$ cat src/rtl/avmm_master_pkg.sv
// Shared types for the Avalon-MM burst master: FSM states, command record, width helper.
// Latency: n/a (types only).
// Backpressure: n/a (types only).
package avmm_master_pkg;

  // The command record is sized to cover any supported parameterisation
  // (ADDR_W <= 32, BURST_W <= 8); the top zero-extends into it and truncates out of it.
  localparam int CMD_ADDR_W = 32;
  localparam int CMD_LEN_W  = 8;

  typedef enum logic [2:0] {
    IDLE    = 3'd0,
    RD_REQ  = 3'd1,
    RD_DATA = 3'd2,
    WR_BEAT = 3'd3,
    DONE    = 3'd4
  } state_e;

  typedef struct packed {
    logic                  write;
    logic [CMD_ADDR_W-1:0] addr;
    logic [CMD_LEN_W-1:0]  len;
  } cmd_t;

  // Width needed to hold a beat count of 0..max_burst inclusive.
  function automatic int burst_w(input int max_burst);
    return $clog2(max_burst) + 1;
  endfunction

endpackage

$ cat src/rtl/avmm_watchdog.sv
// Stall watchdog: counts consecutive stalled cycles, flags expiry on the LIMIT-th one.
// Latency: expire is combinational in the cycle that reaches LIMIT.
// Backpressure: none; clear has priority over count_en.
// Ports: clk, reset (async, active-high), count_en (stalled this cycle),
//        clear (progress made, restart count), expire (LIMIT consecutive stalls reached).
module avmm_watchdog
  import avmm_master_pkg::*;
#(
  parameter  int LIMIT = 1024,
  localparam int CNT_W = $clog2(LIMIT + 1)
) (
  input  logic clk,
  input  logic reset,
  input  logic count_en,
  input  logic clear,
  output logic expire
);

  logic [CNT_W-1:0] cnt_q, cnt_d;

  // Fires on the stalled cycle that would make the count equal LIMIT.
  assign expire = count_en && !clear && (cnt_q == CNT_W'(LIMIT - 1));

  always_comb begin
    cnt_d = cnt_q;
    if (clear) begin
      cnt_d = '0;
    end else if (count_en && !expire) begin
      cnt_d = cnt_q + CNT_W'(1);
    end else if (expire) begin
      cnt_d = '0;
    end
  end

  always_ff @(posedge clk or posedge reset) begin
    if (reset) begin
      cnt_q <= '0;
    end else begin
      cnt_q <= cnt_d;
    end
  end

endmodule

$ cat src/rtl/avmm_burst_master.sv
// Avalon-MM burst master: one read/write command of 1..MAX_BURST beats per burst, done pulse at end.
// Latency: 1-beat read with no waitrequest: RD_REQ, RD_DATA (+ slave latency), DONE; rd_valid 1 cycle after readdatavalid.
// Backpressure: cmd_ready only in IDLE (no queueing); beats stall on avm_waitrequest / missing readdatavalid.
// Ports: clk, reset (async, active-high); cmd_valid/cmd_ready/cmd_write/cmd_addr/cmd_len command side;
//        wr_data/wr_pop write beat supply; rd_data/rd_valid read beats; done/error/next_addr completion;
//        avm_* Avalon-MM master interface.
// Build option: define AVMM_TIMEOUT_EN to enable the stall watchdog (TIMEOUT_CYC); otherwise error is 0.
module avmm_burst_master
  import avmm_master_pkg::*;
#(
  parameter  int ADDR_W      = 17,
  parameter  int DATA_W      = 32,
  parameter  int MAX_BURST   = 8,
  parameter  int TIMEOUT_CYC = 1024,
  localparam int BURST_W     = burst_w(MAX_BURST)
) (
  input  logic               clk,
  input  logic               reset,
  input  logic               cmd_valid,
  output logic               cmd_ready,
  input  logic               cmd_write,
  input  logic [ADDR_W-1:0]  cmd_addr,
  input  logic [BURST_W-1:0] cmd_len,
  input  logic [DATA_W-1:0]  wr_data,
  output logic               wr_pop,
  output logic [DATA_W-1:0]  rd_data,
  output logic               rd_valid,
  output logic               done,
  output logic               error,
  output logic [ADDR_W-1:0]  next_addr,
  output logic [ADDR_W-1:0]  avm_address,
  output logic               avm_read,
  output logic               avm_write,
  output logic [DATA_W-1:0]  avm_writedata,
  output logic [BURST_W-1:0] avm_burstcount,
  input  logic               avm_waitrequest,
  input  logic [DATA_W-1:0]  avm_readdata,
  input  logic               avm_readdatavalid
);

  state_e             state_q, state_d;
  cmd_t               cmd_q, cmd_d;
  logic [BURST_W-1:0] beat_q, beat_d;
  logic [DATA_W-1:0]  rd_data_q, rd_data_d;
  logic               rd_valid_q, rd_valid_d;
  logic [ADDR_W-1:0]  next_addr_q, next_addr_d;
  logic [BURST_W-1:0] len_clamped;
  logic               last_beat;
  logic               active;

  // 0 means a single beat; anything above MAX_BURST saturates.
  always_comb begin
    len_clamped = cmd_len;
    if (cmd_len == '0) begin
      len_clamped = BURST_W'(1);
    end else if (cmd_len > BURST_W'(MAX_BURST)) begin
      len_clamped = BURST_W'(MAX_BURST);
    end
  end

  assign last_beat = (CMD_LEN_W'(beat_q) + CMD_LEN_W'(1)) == cmd_q.len;

`ifdef AVMM_TIMEOUT_EN
  logic error_q, error_d;
  logic stall;
  logic wd_expire;

  // A stall is any cycle in a bus state where the slave made no progress.
  assign stall = (((state_q == RD_REQ) || (state_q == WR_BEAT)) && avm_waitrequest) ||
                 ((state_q == RD_DATA) && !avm_readdatavalid);

  avmm_watchdog #(
    .LIMIT(TIMEOUT_CYC)
  ) u_watchdog (
    .clk     (clk),
    .reset   (reset),
    .count_en(stall),
    .clear   (!stall),
    .expire  (wd_expire)
  );
`endif

  always_comb begin
    state_d     = state_q;
    cmd_d       = cmd_q;
    beat_d      = beat_q;
    rd_data_d   = rd_data_q;
    rd_valid_d  = 1'b0;
    next_addr_d = next_addr_q;
`ifdef AVMM_TIMEOUT_EN
    error_d     = 1'b0;
`endif
    case (state_q)
      IDLE: begin
        if (cmd_valid) begin
          cmd_d.write = cmd_write;
          cmd_d.addr  = CMD_ADDR_W'(cmd_addr);
          cmd_d.len   = CMD_LEN_W'(len_clamped);
          beat_d      = '0;
          state_d     = cmd_write ? WR_BEAT : RD_REQ;
        end
      end
      RD_REQ: begin
        if (!avm_waitrequest) begin
          state_d = RD_DATA;
        end
      end
      RD_DATA: begin
        if (avm_readdatavalid) begin
          rd_data_d  = avm_readdata;
          rd_valid_d = 1'b1;
          beat_d     = beat_q + BURST_W'(1);
          if (last_beat) begin
            state_d = DONE;
          end
        end
      end
      WR_BEAT: begin
        if (!avm_waitrequest) begin
          beat_d = beat_q + BURST_W'(1);
          if (last_beat) begin
            state_d = DONE;
          end
        end
      end
      DONE: begin
        state_d = IDLE;
      end
      default: begin
        state_d = IDLE;
      end
    endcase
`ifdef AVMM_TIMEOUT_EN
    if (wd_expire) begin
      state_d = DONE;
      error_d = 1'b1;
    end
`endif
    // next_addr is valid during the done pulse so a chained command can use it directly.
    if ((state_d == DONE) && (state_q != DONE)) begin
      next_addr_d = ADDR_W'(cmd_q.addr + CMD_ADDR_W'(beat_d));
    end
  end

  always_ff @(posedge clk or posedge reset) begin
    if (reset) begin
      state_q     <= IDLE;
      cmd_q       <= '0;
      beat_q      <= '0;
      rd_data_q   <= '0;
      rd_valid_q  <= 1'b0;
      next_addr_q <= '0;
`ifdef AVMM_TIMEOUT_EN
      error_q     <= 1'b0;
`endif
    end else begin
      state_q     <= state_d;
      cmd_q       <= cmd_d;
      beat_q      <= beat_d;
      rd_data_q   <= rd_data_d;
      rd_valid_q  <= rd_valid_d;
      next_addr_q <= next_addr_d;
`ifdef AVMM_TIMEOUT_EN
      error_q     <= error_d;
`endif
    end
  end

  // Strobes are decoded from registered state; the latched direction also gates them
  // so a request can never be issued against the wrong command type.
  assign avm_read  = (state_q == RD_REQ) && !cmd_q.write;
  assign avm_write = (state_q == WR_BEAT) && cmd_q.write;
  assign active    = avm_read || avm_write;

  assign cmd_ready      = (state_q == IDLE);
  assign avm_address    = active ? ADDR_W'(cmd_q.addr) : '0;
  assign avm_burstcount = active ? BURST_W'(cmd_q.len) : '0;
  assign avm_writedata  = avm_write ? wr_data : '0;
  assign wr_pop         = avm_write && !avm_waitrequest;
  assign rd_data        = rd_data_q;
  assign rd_valid       = rd_valid_q;
  assign done           = (state_q == DONE);
  assign next_addr      = next_addr_q;
`ifdef AVMM_TIMEOUT_EN
  assign error          = error_q;
`else
  assign error          = 1'b0;
`endif

endmodule

$ cat config.mk
export PLATFORM = asap7
export DESIGN_NAME = avmm_burst_master
export DESIGN_NICKNAME = d
export VERILOG_FILES = /design/src/rtl/avmm_master_pkg.sv /design/src/rtl/avmm_watchdog.sv /design/src/rtl/avmm_burst_master.sv
export SDC_FILE = /design/constraint.sdc
export NUM_CORES = 1
export LEC_CHECK = 0
export BUFFER_PORTS_ARGS = -buffer_cell BUFx2_ASAP7_75t_R
export CORE_ASPECT_RATIO = 0.75
export CORE_MARGIN = 2
export CORE_UTILIZATION = 45
export CORNER = TC
export CTS_BUF_LIST = BUFx4_ASAP7_75t_R
export DETAILED_ROUTE_END_ITERATION = 6
export PLACE_DENSITY = 0.78
export SYNTH_ARGS = -nofsm -noshare
export SYNTH_HDL_FRONTEND = slang
export SYNTH_SLANG_ARGS = --single-unit
$ cat constraint.sdc
# times in ps, capacitances in fF
create_clock -name clk -period 429 [get_ports clk]
set_clock_uncertainty 5 [all_clocks]
set_input_delay 21.45 -clock clk [delete_from_list [all_inputs] [get_ports clk]]
set_output_delay 21.45 -clock clk [all_outputs]
set_load 1 [all_outputs]
==> impl_metrics.env, run 1 <==
export IMPL_grt_use_m4_pct=3.300
export IMPL_pwr_share_clk_pct=8.6
export IMPL_async_reset_ff_share_pct=100.0
export IMPL_hold_viol_final=0
export IMPL_grt_use_m3_pct=17.31
export IMPL_slowest_delay_ps=77
export IMPL_multiInputGateArea_um2=30.47
export IMPL_start_kind="flop"
export IMPL_rsz0062_at_grt="true"
export IMPL_avgRoutedWirePerCell_um=1.979
export IMPL_grt_pass1_wl_um=2877
export IMPL_fillers=754
export IMPL_syn_to_final_growth_pct=42.16
export IMPL_nNetsFinal=947
export IMPL_rows=38
export IMPL_leakagePower_nw=73.67
export IMPL_avgSynthCellArea_um2=0.1360
export IMPL_period_share_pct=105.8
export IMPL_clock_latency_ps=63
export IMPL_antenna_cells=0
export IMPL_max_slew_worst_pin_slew_ps=161.7
export IMPL_slew_limit_headroom_pct=49.46
export IMPL_drc=0
export IMPL_setup_viol=13
export IMPL_ys_seq_elements=79
export IMPL_postSynthCellCount=487
export IMPL_finalWirelength_um=1848
export IMPL_fin_ws_ps=-24.92
export IMPL_cap_violations=0
export IMPL_core_area_um2=142.9
export IMPL_numPortBuffers=198
export IMPL_cp_arrival_ps=495
export IMPL_initial_core_util_pct=46.33
export IMPL_p_seq_share_pct=30.8
export IMPL_routedLengthm2_um=584
export IMPL_yosys_warnings=1
export IMPL_hpwl_um=1453
export IMPL_firstDrtPassIters=4
export IMPL_die_w_um=18.01
export IMPL_final_cells=934
export IMPL_synth_area_um2=66.22
export IMPL_worst_path_max_delay_cell="DFFASRHQNx1"
export IMPL_finish_utilization_pct=65.86
export IMPL_irDropWorstVdd_v=0.004080
export IMPL_pin_count=200
export IMPL_grt_max_degree=45
export IMPL_clkTransAtPathRegs_ps=26
export IMPL_dieHeight_um=14.51
export IMPL_yosysTopAreaCell="DFFASRHQNx1"
export IMPL_tritoncts="done"
export IMPL_gr_total_overflow=0
export IMPL_drv_slew=0
export IMPL_r2r_start="state_q[1]"
export IMPL_grt_usage_pct=8.455
export IMPL_m3WireLength_um=896
export IMPL_crit_path_start="state_q[1]"
export IMPL_m4_length_um=193
export IMPL_synth_common_cells="79 x DFFASRHQNx1, 72 x INVx1, 64 x OA21x2"
export IMPL_p_sw_share_pct=38.29
export IMPL_vias=5774
export IMPL_seq_area_frac_synth_pct=45.22
export IMPL_hold_path_startpoint="avm_readdata[19]"
export IMPL_critPathBufInv=2
export IMPL_placed_cells=837
export IMPL_clkSinkCount=79
export IMPL_pwr_density_cell_mw_per_mm2=15360
export IMPL_drt_iter0_markers=76
export IMPL_seq_area_um2=29.95
export IMPL_min_path_type="in2reg"
export IMPL_crit_chain="AND2x2 > AO211x2 > AND2x2 > OA21x2 > OAI21x1 > FAx1 > INVx1 > AOI221x1 > AO21x1 > OA31x2 > BUFx3 > OR3x1 > XOR2x2 > AO21x1"
export IMPL_cts_root_buf="BUFx4"
export IMPL_setup_worst_path_class="reg2reg"
export IMPL_end_kind="flop"
export IMPL_violations="setup timing"
export IMPL_status="finished, violations left"
export IMPL_yosysUniqueCellTypes=37
export IMPL_grt_busiest_layer="M3"
export IMPL_avgViaCountPerCell=6.182
export IMPL_synth_top_area_share_pct=45.22
export IMPL_tns_ps=-206.8
export IMPL_required_ps=470
export IMPL_grt_pass1_vias=5522
export IMPL_yosys_top_cells_area="DFFASRHQNx1 45%, OA21x2 9.9%, AND2x2 6.3%, OR2x2 5.5%, INVx1 4.8%"
export IMPL_p_int_w=0.0008924
export IMPL_ant_nets=0
export IMPL_cts_htree_levels=3
export IMPL_ctsLongestPathBuffers=2
export IMPL_m2_usage_pct=16.54
export IMPL_p_switching_w=0.0005538
export IMPL_pwr_share_comb_pct=60.6
export IMPL_fin_crit_ps=453.9
export IMPL_drive_gt1_share_pct=59.56
export IMPL_cp_top_family="compound AO/OA/AOI/OAI gates"
export IMPL_cts_buffers_inserted=9
export IMPL_synthFlopType="DFFASRHQNx1"
export IMPL_synth_most_common_cell="DFFASRHQNx1"
export IMPL_place_congestion=0.5706
export IMPL_fmax_mhz=2203
export IMPL_die_area_um2=261.2
export IMPL_crit_path_max_fanout=5
==> final timing paths <==
check	to	slack, ps	cells after the start
hold / removal	rd_data[19]	4	4
setup / recovery	next_addr[8]	-25	14
hold reg to reg	next_addr[0]	64	2
setup reg to reg	next_addr[8]	-25	14
max in group asynchronous	rd_data[4]	301	4
min in group asynchronous	rd_data[31]	5	3
==> layout by cell type, fill, tap and decap left out, types with 3 or more instances in the layout <==
cell         instances
INVx2                6
DFFASRHQNx1         79
NAND2x1             19
XNOR2x2              4
AND3x1              12
AOI21x1              6
OAI21x1              9
OA21x2              64
NOR2x1              28
OR4x1                4
OR2x2               42
AND2x2              48
TIEHIx1             79
BUFx3               35
OA211x2             10
AO21x1              13
INVx4                3
BUFx4               10
INVx1               69
AO22x1               3
OR3x1               15
BUFx2              272
XOR2x2               4
==> worst reg2reg max path: stages (launching register included) <==
cell and delay [ps]:
DFFASRHQNx1 77, AND2x2 34, AO211x2 25, AND2x2 21, OA21x2 18, OAI21x1 19, FAx1 25, INVx1 22
AOI221x1 21, AO21x1 31, OA31x2 31, BUFx3 22, OR3x1 33, XOR2x2 35, AO21x1 18
==> timing repair <==
item,4_1_cts,5_1_grt
hold endpoints to repair,90,2
endpoints found under the setup margin,13,13
hold buffers,72,2
setup buffers,7,1
gates resized for setup,1,0
pin swaps,14,6
==> sequential cells by signal, indices dropped and copies added (netlist names) <==
name and count:
state_q 3, beat_q 4, next_addr 17, rd_valid 1, rd_data 32, cmd_q 22
==> area by class of cell <==
cell class,count,share of cell area (%)
multi-input cells,302,32.37
flip-flops and latches,79,31.81
clock inverters,5,0.6505
repair buffers,308,24.47
well taps,76,2.354
tie cells,80,3.717
inverters,74,3.547
clock buffers,10,1.084
==> power by group through the flow <==
stage          sequential, W  clock [W]  combinational, W
3_5_place_dp        0.000453          0          0.000852
6_report            0.000446   0.000124          0.000876
5_1_grt             0.000452   0.000132          0.000923
2_1_floorplan       0.000430          0          0.000622
4_1_cts             0.000446   0.000126          0.000881
3_3_place_gp        0.000451          0          0.000841
==> layer usage <==
metal	share of wire, %	vias up
M1	-	2192
M2	32	2960
M3	48	450
M4	10	172
M5	9.4	0
M6	0	0
M7	0	-
==> cells by family (layout without fill, tap and decap cells) <==
kind of cell,Yosys count,count (layout),share of synthesized area (%)
xor gates and xnor gates,8,8,1.937
adders and majority gates,2,2,0.6165
buffers and inverters,104,397,8.675
DFF,79,79,45.22
other,2,80,0.1321
AOI/OAI and AO/OA,117,117,19.84
and+or+nand+nor,175,175,23.58
==> through the flow <==
step                power [W]  hold slack [ps]  cell area, µm²  worst slack [ps]
global placement     0.001292            42.88           86.40            -26.24
floorplan            0.001052            24.35           69.77            -24.55
finish               0.001446            3.664           94.14            -24.92
CTS                  0.001452            2.240           93.91            -23.56
global route         0.001508           0.2055           94.14            -42.13
detailed placement   0.001305            43.30           86.40            -35.20
Note: power is estimated with default switching activity, not from simulation.
==> inputs of run 2 (changes only) <==
Settings changed: CORE_MARGIN 2 to unset, CORE_UTILIZATION 45 to 30, PLACE_DENSITY 0.78 to 0.57.
==> run 2 against run 1 <==
- the flow still finishes with violations (setup timing)
- sequential share of layout area is 0.59 points lower
- wire length fell by 8.5%
- register-to-register slack improved by 3 ps
- hold slack improved by 1.5 ps
- cell count increased by 4.1%
- clock power about the same
- sequential cell count is the same
- power is 0.95% lower
- first-iteration DRC count increased by 100%
- critical endpoint is now next_addr[13]
==> impl_metrics.env, run 2 (same netlist as run 1, synthesis figures left out) <==
export IMPL_fmax_mhz=2216
export IMPL_place_congestion=0.5585
export IMPL_slew_limit_headroom_pct=40.16
export IMPL_dpl_cell_area_um2=87.33
export IMPL_cts_root_buf="BUFx4"
export IMPL_ctsLongestPathBuffers=2
export IMPL_violations="setup timing"
export IMPL_layout_common_cells="295 x BUFx2, 79 x DFFASRHQNx1, 79 x TIEHIx1"
export IMPL_reg2reg_depth=13
export IMPL_finalWirelength_um=1690
export IMPL_drv_slew=0
export IMPL_setup_worst_path_class="reg2reg"
export IMPL_cp_arrival_ps=494
export IMPL_r2r_slack_ps=-22
export IMPL_crit_path_max_fanout=7
export IMPL_m3WireLength_um=758
export IMPL_final_cells=972
export IMPL_irDropWorstVdd_v=0.002926
export IMPL_fin_ws_ps=-22.34
export IMPL_critPathBufInv=2
export IMPL_stdcell_area_um2=95.94
export IMPL_rsz0062_at_grt="true"
export IMPL_p_switching_w=0.0005393
export IMPL_ant_nets=0
export IMPL_cap_violations=0
export IMPL_min_delay_path_depth=4
export IMPL_grt_pass1_wl_um=2618
export IMPL_cts_buffers_inserted=9
export IMPL_start_kind="flop"
export IMPL_tritoncts="done"
export IMPL_max_slew_worst_pin_slew_ps=191.5
export IMPL_grt_max_degree=41
export IMPL_regToRegEndpoint="next_addr[13]"
export IMPL_hpwl_um=1257
export IMPL_clock_latency_ps=65
export IMPL_drt_iter0_markers=154
export IMPL_r2r_start="state_q[1]"
export IMPL_cp_num_cells=13
export IMPL_cp_top_family="compound AO/OA/AOI/OAI gates"
export IMPL_cp_common_cell="AO21x1"
export IMPL_clkSinkCount=79
export IMPL_core_area_um2=217.2
export IMPL_rows=47
export IMPL_hold_viol_final=0
export IMPL_tns_ps=-181.5
export IMPL_layout_commonest_cell="BUFx2"
export IMPL_syn_to_final_growth_pct=44.87
export IMPL_avgViaCountPerCell=5.857
export IMPL_drive_gt1_share_pct=60.59
export IMPL_pwr_density_cell_mw_per_mm2=14930
export IMPL_placed_cells=859
export IMPL_setup_worst_path_end="next_addr[13]"
export IMPL_status="finished, violations left"
export IMPL_vias=5693
export IMPL_pwr_share_comb_pct=60.7
export IMPL_drc=0
export IMPL_antenna_cells=0
export IMPL_avgRoutedWirePerCell_um=1.739
export IMPL_initial_core_util_pct=30.49
export IMPL_p_sw_share_pct=37.64
export IMPL_crit_chain="BUFx6f > AO211x2 > AO21x2 > OR3x1 > OAI21x1 > FAx1 > INVx1 > AOI221x1 > AO21x1 > OA31x2 > OR3x2 > XOR2x2 > AO21x1"
export IMPL_p_seq_share_pct=30.6
export IMPL_grt_pass1_vias=5292
export IMPL_die_w_um=19.16
export IMPL_routedLengthm2_um=674
export IMPL_slowest_delay_ps=70
export IMPL_pin_count=200
export IMPL_leakagePower_nw=75.03
export IMPL_setup_viol=12
export IMPL_cts_htree_levels=3
export IMPL_pwr_share_clk_pct=8.7
export IMPL_clkTransAtPathRegs_ps=23
export IMPL_m4_length_um=155
export IMPL_numPortBuffers=198
export IMPL_largest_register_ffs=32
export IMPL_grt_usage_pct=7.184
export IMPL_min_path_type="in2reg"
export IMPL_gr_total_overflow=0
export IMPL_end_kind="flop"
export IMPL_total_power_w=0.001433
export IMPL_fin_crit_ps=451.3
export IMPL_worst_path_max_delay_cell="DFFASRHQNx1"
export IMPL_period_share_pct=105.2
export IMPL_required_ps=472
export IMPL_dieHeight_um=14.87
export IMPL_die_area_um2=284.8
export IMPL_nNetsFinal=967
export IMPL_crit_path_start="state_q[1]"
export IMPL_p_int_w=0.0008932
export IMPL_firstDrtPassIters=4
-- run 2: cell types whose count changed in the layout (fill, tap and decap cells not counted), sizes merged --
cell | previous run | this run
BUF | 318 | 339
CKINVDC | 1 | 0
-- run 2: repair_timing --
action,in CTS,in global routing
gates resized for setup,2,0
pin swaps,9,8
setup buffers,1,0
endpoints found under the setup margin,13,13
hold buffers,72,25
hold endpoints to repair,94,25
-- run 2: final cells by class --
class                      count  area (µm²)
sequential                    79       29.95
multi-input combinational    302       30.49
tie                           80       3.499
clock buffer                  11       1.123
timing repair buffer         328       24.51
fill                        1129       121.3
inverter                      74       3.339
clock inverter                 4      0.2916
tap                           94       2.741
-- run 2: per-layer routing --
metal,part of all wire (%),global-route usage [%]
M2,40,15.75
M3,45,13.25
M4,9.2,3.481
M5,6.1,2.934
M6,0,0
M7,0,0
-- run 2: worst min-delay path by stage --
stage,start,endpoint,slack [ps]
finish,avm_readdata[7],rd_data[7],5
global route,avm_readdata[7],rd_data[7],0.2
CTS,avm_readdata[19],rd_data[19],0.5
detailed placement,cmd_write,state_q[1],44
global placement,cmd_write,state_q[1],43
floorplan,cmd_write,state_q[1],24
-- run 2: per-stage QoR --
stage	worst slack, ps	util, %	hold WS [ps]
2_1_floorplan	-24.55	-	24.35
3_3_place_gp	-24.54	40.20	43.42
3_5_place_dp	-28.39	40.20	43.59
4_1_cts	-24.64	43.33	0.5183
5_1_grt	-40.34	44.16	0.1910
6_report	-22.34	44.16	5.134
-- run 2: worst reg2reg max path, stage delays in order, from the launching register on --
cell         delay [ps]
DFFASRHQNx1          70
BUFx6f               27
AO211x2              25
AO21x2               30
OR3x1                32
OAI21x1              13
FAx1                 26
INVx1                21
AOI221x1             20
AO21x1               30
OA31x2               30
OR3x2                50
XOR2x2               40
AO21x1               18
-- run 2: power by group through the flow --
| stage | clock network, W | logic [W] | registers [W] |
|---|---|---|---|
| CTS | 0.000128 | 0.000874 | 0.000439 |
| floorplan | 0 | 0.000622 | 0.000430 |
| finish | 0.000124 | 0.000870 | 0.000439 |
| global placement | 0 | 0.000856 | 0.000446 |
| detailed placement | 0 | 0.000858 | 0.000446 |
| global route | 0.000134 | 0.000918 | 0.000446 |
==> inputs of run 3 (changes only) <==
Settings changed: BUFFER_PORTS_ARGS -buffer_cell BUFx2_ASAP7_75t_R to unset, CAP_MARGIN set to 25, CTS_BUF_LIST BUFx4_ASAP7_75t_R to BUFx8_ASAP7_75t_R, DONT_BUFFER_PORTS set to 1, PLACE_DENSITY 0.57 to 0.49.
==> run 3 against run 2 <==
- the run still ends with setup timing unresolved
- sequential cell count unchanged
- wire length decreased by 2.9%
- hold slack got worse by 2.6 ps
- clock power increased by 28%
- power decreased by 4.6%
==> impl_metrics.env, run 3 (same netlist as run 1, synthesis figures left out) <==
export IMPL_max_slew_worst_pin_slew_ps=122.2
export IMPL_die_area_um2=284.8
export IMPL_slew_limit_headroom_pct=61.82
export IMPL_cp_arrival_ps=481
export IMPL_routedLengthm2_um=616
export IMPL_pin_count=200
export IMPL_clock_latency_ps=55
export IMPL_leakagePower_nw=63.98
export IMPL_rsz0062_at_grt="true"
export IMPL_numPortBuffers=0
export IMPL_ant_nets=0
export IMPL_avgViaCountPerCell=6.357
export IMPL_initial_core_util_pct=30.49
export IMPL_p_seq_share_pct=32.4
export IMPL_rows=47
export IMPL_gr_total_overflow=0
export IMPL_clkSinkCount=79
export IMPL_irDropWorstVdd_v=0.003236
export IMPL_r2r_slack_ps=-20
export IMPL_fin_ws_ps=-19.99
export IMPL_slowest_delay_ps=73
export IMPL_hold_path_startpoint="cmd_valid"
export IMPL_status="finished, violations left"
export IMPL_pwr_share_comb_pct=55.9
export IMPL_p_int_w=0.0008413
export IMPL_finish_utilization_pct=38.75
export IMPL_cts_root_buf="BUFx8"
export IMPL_total_power_w=0.001366
export IMPL_crit_path_max_fanout=7
export IMPL_cts_htree_levels=3
export IMPL_drc=0
export IMPL_stdcell_area_um2=84.18
export IMPL_m3WireLength_um=722
export IMPL_fmax_mhz=2227
export IMPL_antenna_cells=0
export IMPL_tns_ps=-156.3
export IMPL_drv_slew=0
export IMPL_ctsLongestPathBuffers=2
export IMPL_crit_chain="AND2x2 > AO211x2 > AND2x2 > OA21x2 > OAI21x1 > FAx1 > INVx1 > AOI221x1 > AO21x1 > OA31x2 > OR3x2 > XOR2x2 > AO21x1"
export IMPL_p_switching_w=0.0005252
export IMPL_layout_common_cells="125 x BUFx2, 79 x DFFASRHQNx1, 79 x TIEHIx1"
export IMPL_layout_commonest_cell="BUFx2"
export IMPL_dpl_cell_area_um2=72.64
export IMPL_critPathBufInv=1
export IMPL_fillers=1107
export IMPL_r2r_start="state_q[1]"
export IMPL_pwr_density_cell_mw_per_mm2=16230
export IMPL_grt_pass1_wl_um=2546
export IMPL_min_path_type="in2reg"
export IMPL_drt_iter0_markers=88
export IMPL_worst_path_max_delay_cell="DFFASRHQNx1"
export IMPL_syn_to_final_growth_pct=27.13
export IMPL_cp_top_family="compound AO/OA/AOI/OAI gates"
export IMPL_hold_viol_final=0
export IMPL_grt_pass1_vias=4979
export IMPL_min_delay_path_depth=2
export IMPL_die_w_um=19.16
export IMPL_cts_buffers_inserted=9
export IMPL_tritoncts="done"
export IMPL_regToRegEndpoint="next_addr[13]"
export IMPL_dieHeight_um=14.87
export IMPL_finalWirelength_um=1641
export IMPL_start_kind="flop"
export IMPL_drive_gt1_share_pct=50.78
export IMPL_p_sw_share_pct=38.43
export IMPL_grt_usage_pct=7.078
export IMPL_setup_viol=13
export IMPL_violations="setup timing"
export IMPL_avgRoutedWirePerCell_um=2.044
export IMPL_end_kind="flop"
export IMPL_period_share_pct=104.7
export IMPL_setup_worst_path_class="reg2reg"
export IMPL_fin_crit_ps=449.0
export IMPL_largest_register_ffs=32
export IMPL_required_ps=461
export IMPL_m4_length_um=152
export IMPL_place_congestion=0.5417
export IMPL_clkTransAtPathRegs_ps=17
export IMPL_vias=5105
export IMPL_reg2reg_depth=13
export IMPL_nNetsFinal=797
export IMPL_hpwl_um=1215
export IMPL_grt_max_degree=45
export IMPL_firstDrtPassIters=2
export IMPL_holdPathEnd="cmd_q[10]"
export IMPL_cap_violations=0
export IMPL_core_area_um2=217.2
export IMPL_pwr_share_clk_pct=11.6
[run 3: power groups by stage]
stage	clock network (W)	logic, W	registers, W
after floorplan	0	0.000622	0.000430
after global placement	0	0.000701	0.000449
after detailed placement	0	0.000706	0.000450
after CTS	0.000162	0.000767	0.000445
after global routing	0.000168	0.000808	0.000451
final	0.000159	0.000764	0.000443
[run 3: layer usage]
| metal | GRT usage [%] | vias up | part of all wire [%] |
|---|---|---|---|
| M7 | 0 | - | 0 |
| M6 | 0 | 0 | 0 |
| M5 | 3.821 | 0 | 9.1 |
| M4 | 3.011 | 167 | 9.3 |
| M3 | 13.10 | 304 | 44 |
| M2 | 15.03 | 2741 | 38 |
| M1 | - | 1893 | - |
[run 3: area by class of cell]
cell class	count	area, µm²	area share (%)
multi-input cells	302	30.47	36.20
repair buffers	158	12.12	14.39
tie cells	80	3.499	4.157
clock buffers	9	1.575	1.870
clock inverters	7	0.4957	0.5888
well taps	94	2.741	3.256
flip-flops and latches	79	29.95	35.57
inverters	74	3.339	3.966
[run 3: stage by stage]
step	cells	hold slack (ps)	setup WS [ps]
after floorplan	565	24.35	-24.55
after detailed placement	658	25.46	-28.52
after CTS	796	0.01804	-25.11
after global routing	803	0.1287	-40.30
final	803	2.533	-19.99
after global placement	658	25.76	-20.34
[run 3: worst max-delay path by stage]
stage | from | depth (start not counted) | endpoint | slack (ps)
final | state_q[1] | 13 | next_addr[13] | -20
after global routing | state_q[1] | 15 | next_addr[6] | -40
after CTS | state_q[1] | 15 | next_addr[6] | -25
after detailed placement | state_q[1] | 13 | next_addr[16] | -29
after global placement | state_q[1] | 15 | next_addr[6] | -20
after floorplan | state_q[2] | 14 | next_addr[13] | -25
[run 3: timing repair]
action | in CTS | in global routing
setup endpoints to repair | 13 | 13
gates resized for setup | 1 | 0
endpoints found under the hold margin | 91 | 6
setup buffers | 3 | 1
pin swaps | 10 | 4
hold buffers | 119 | 6
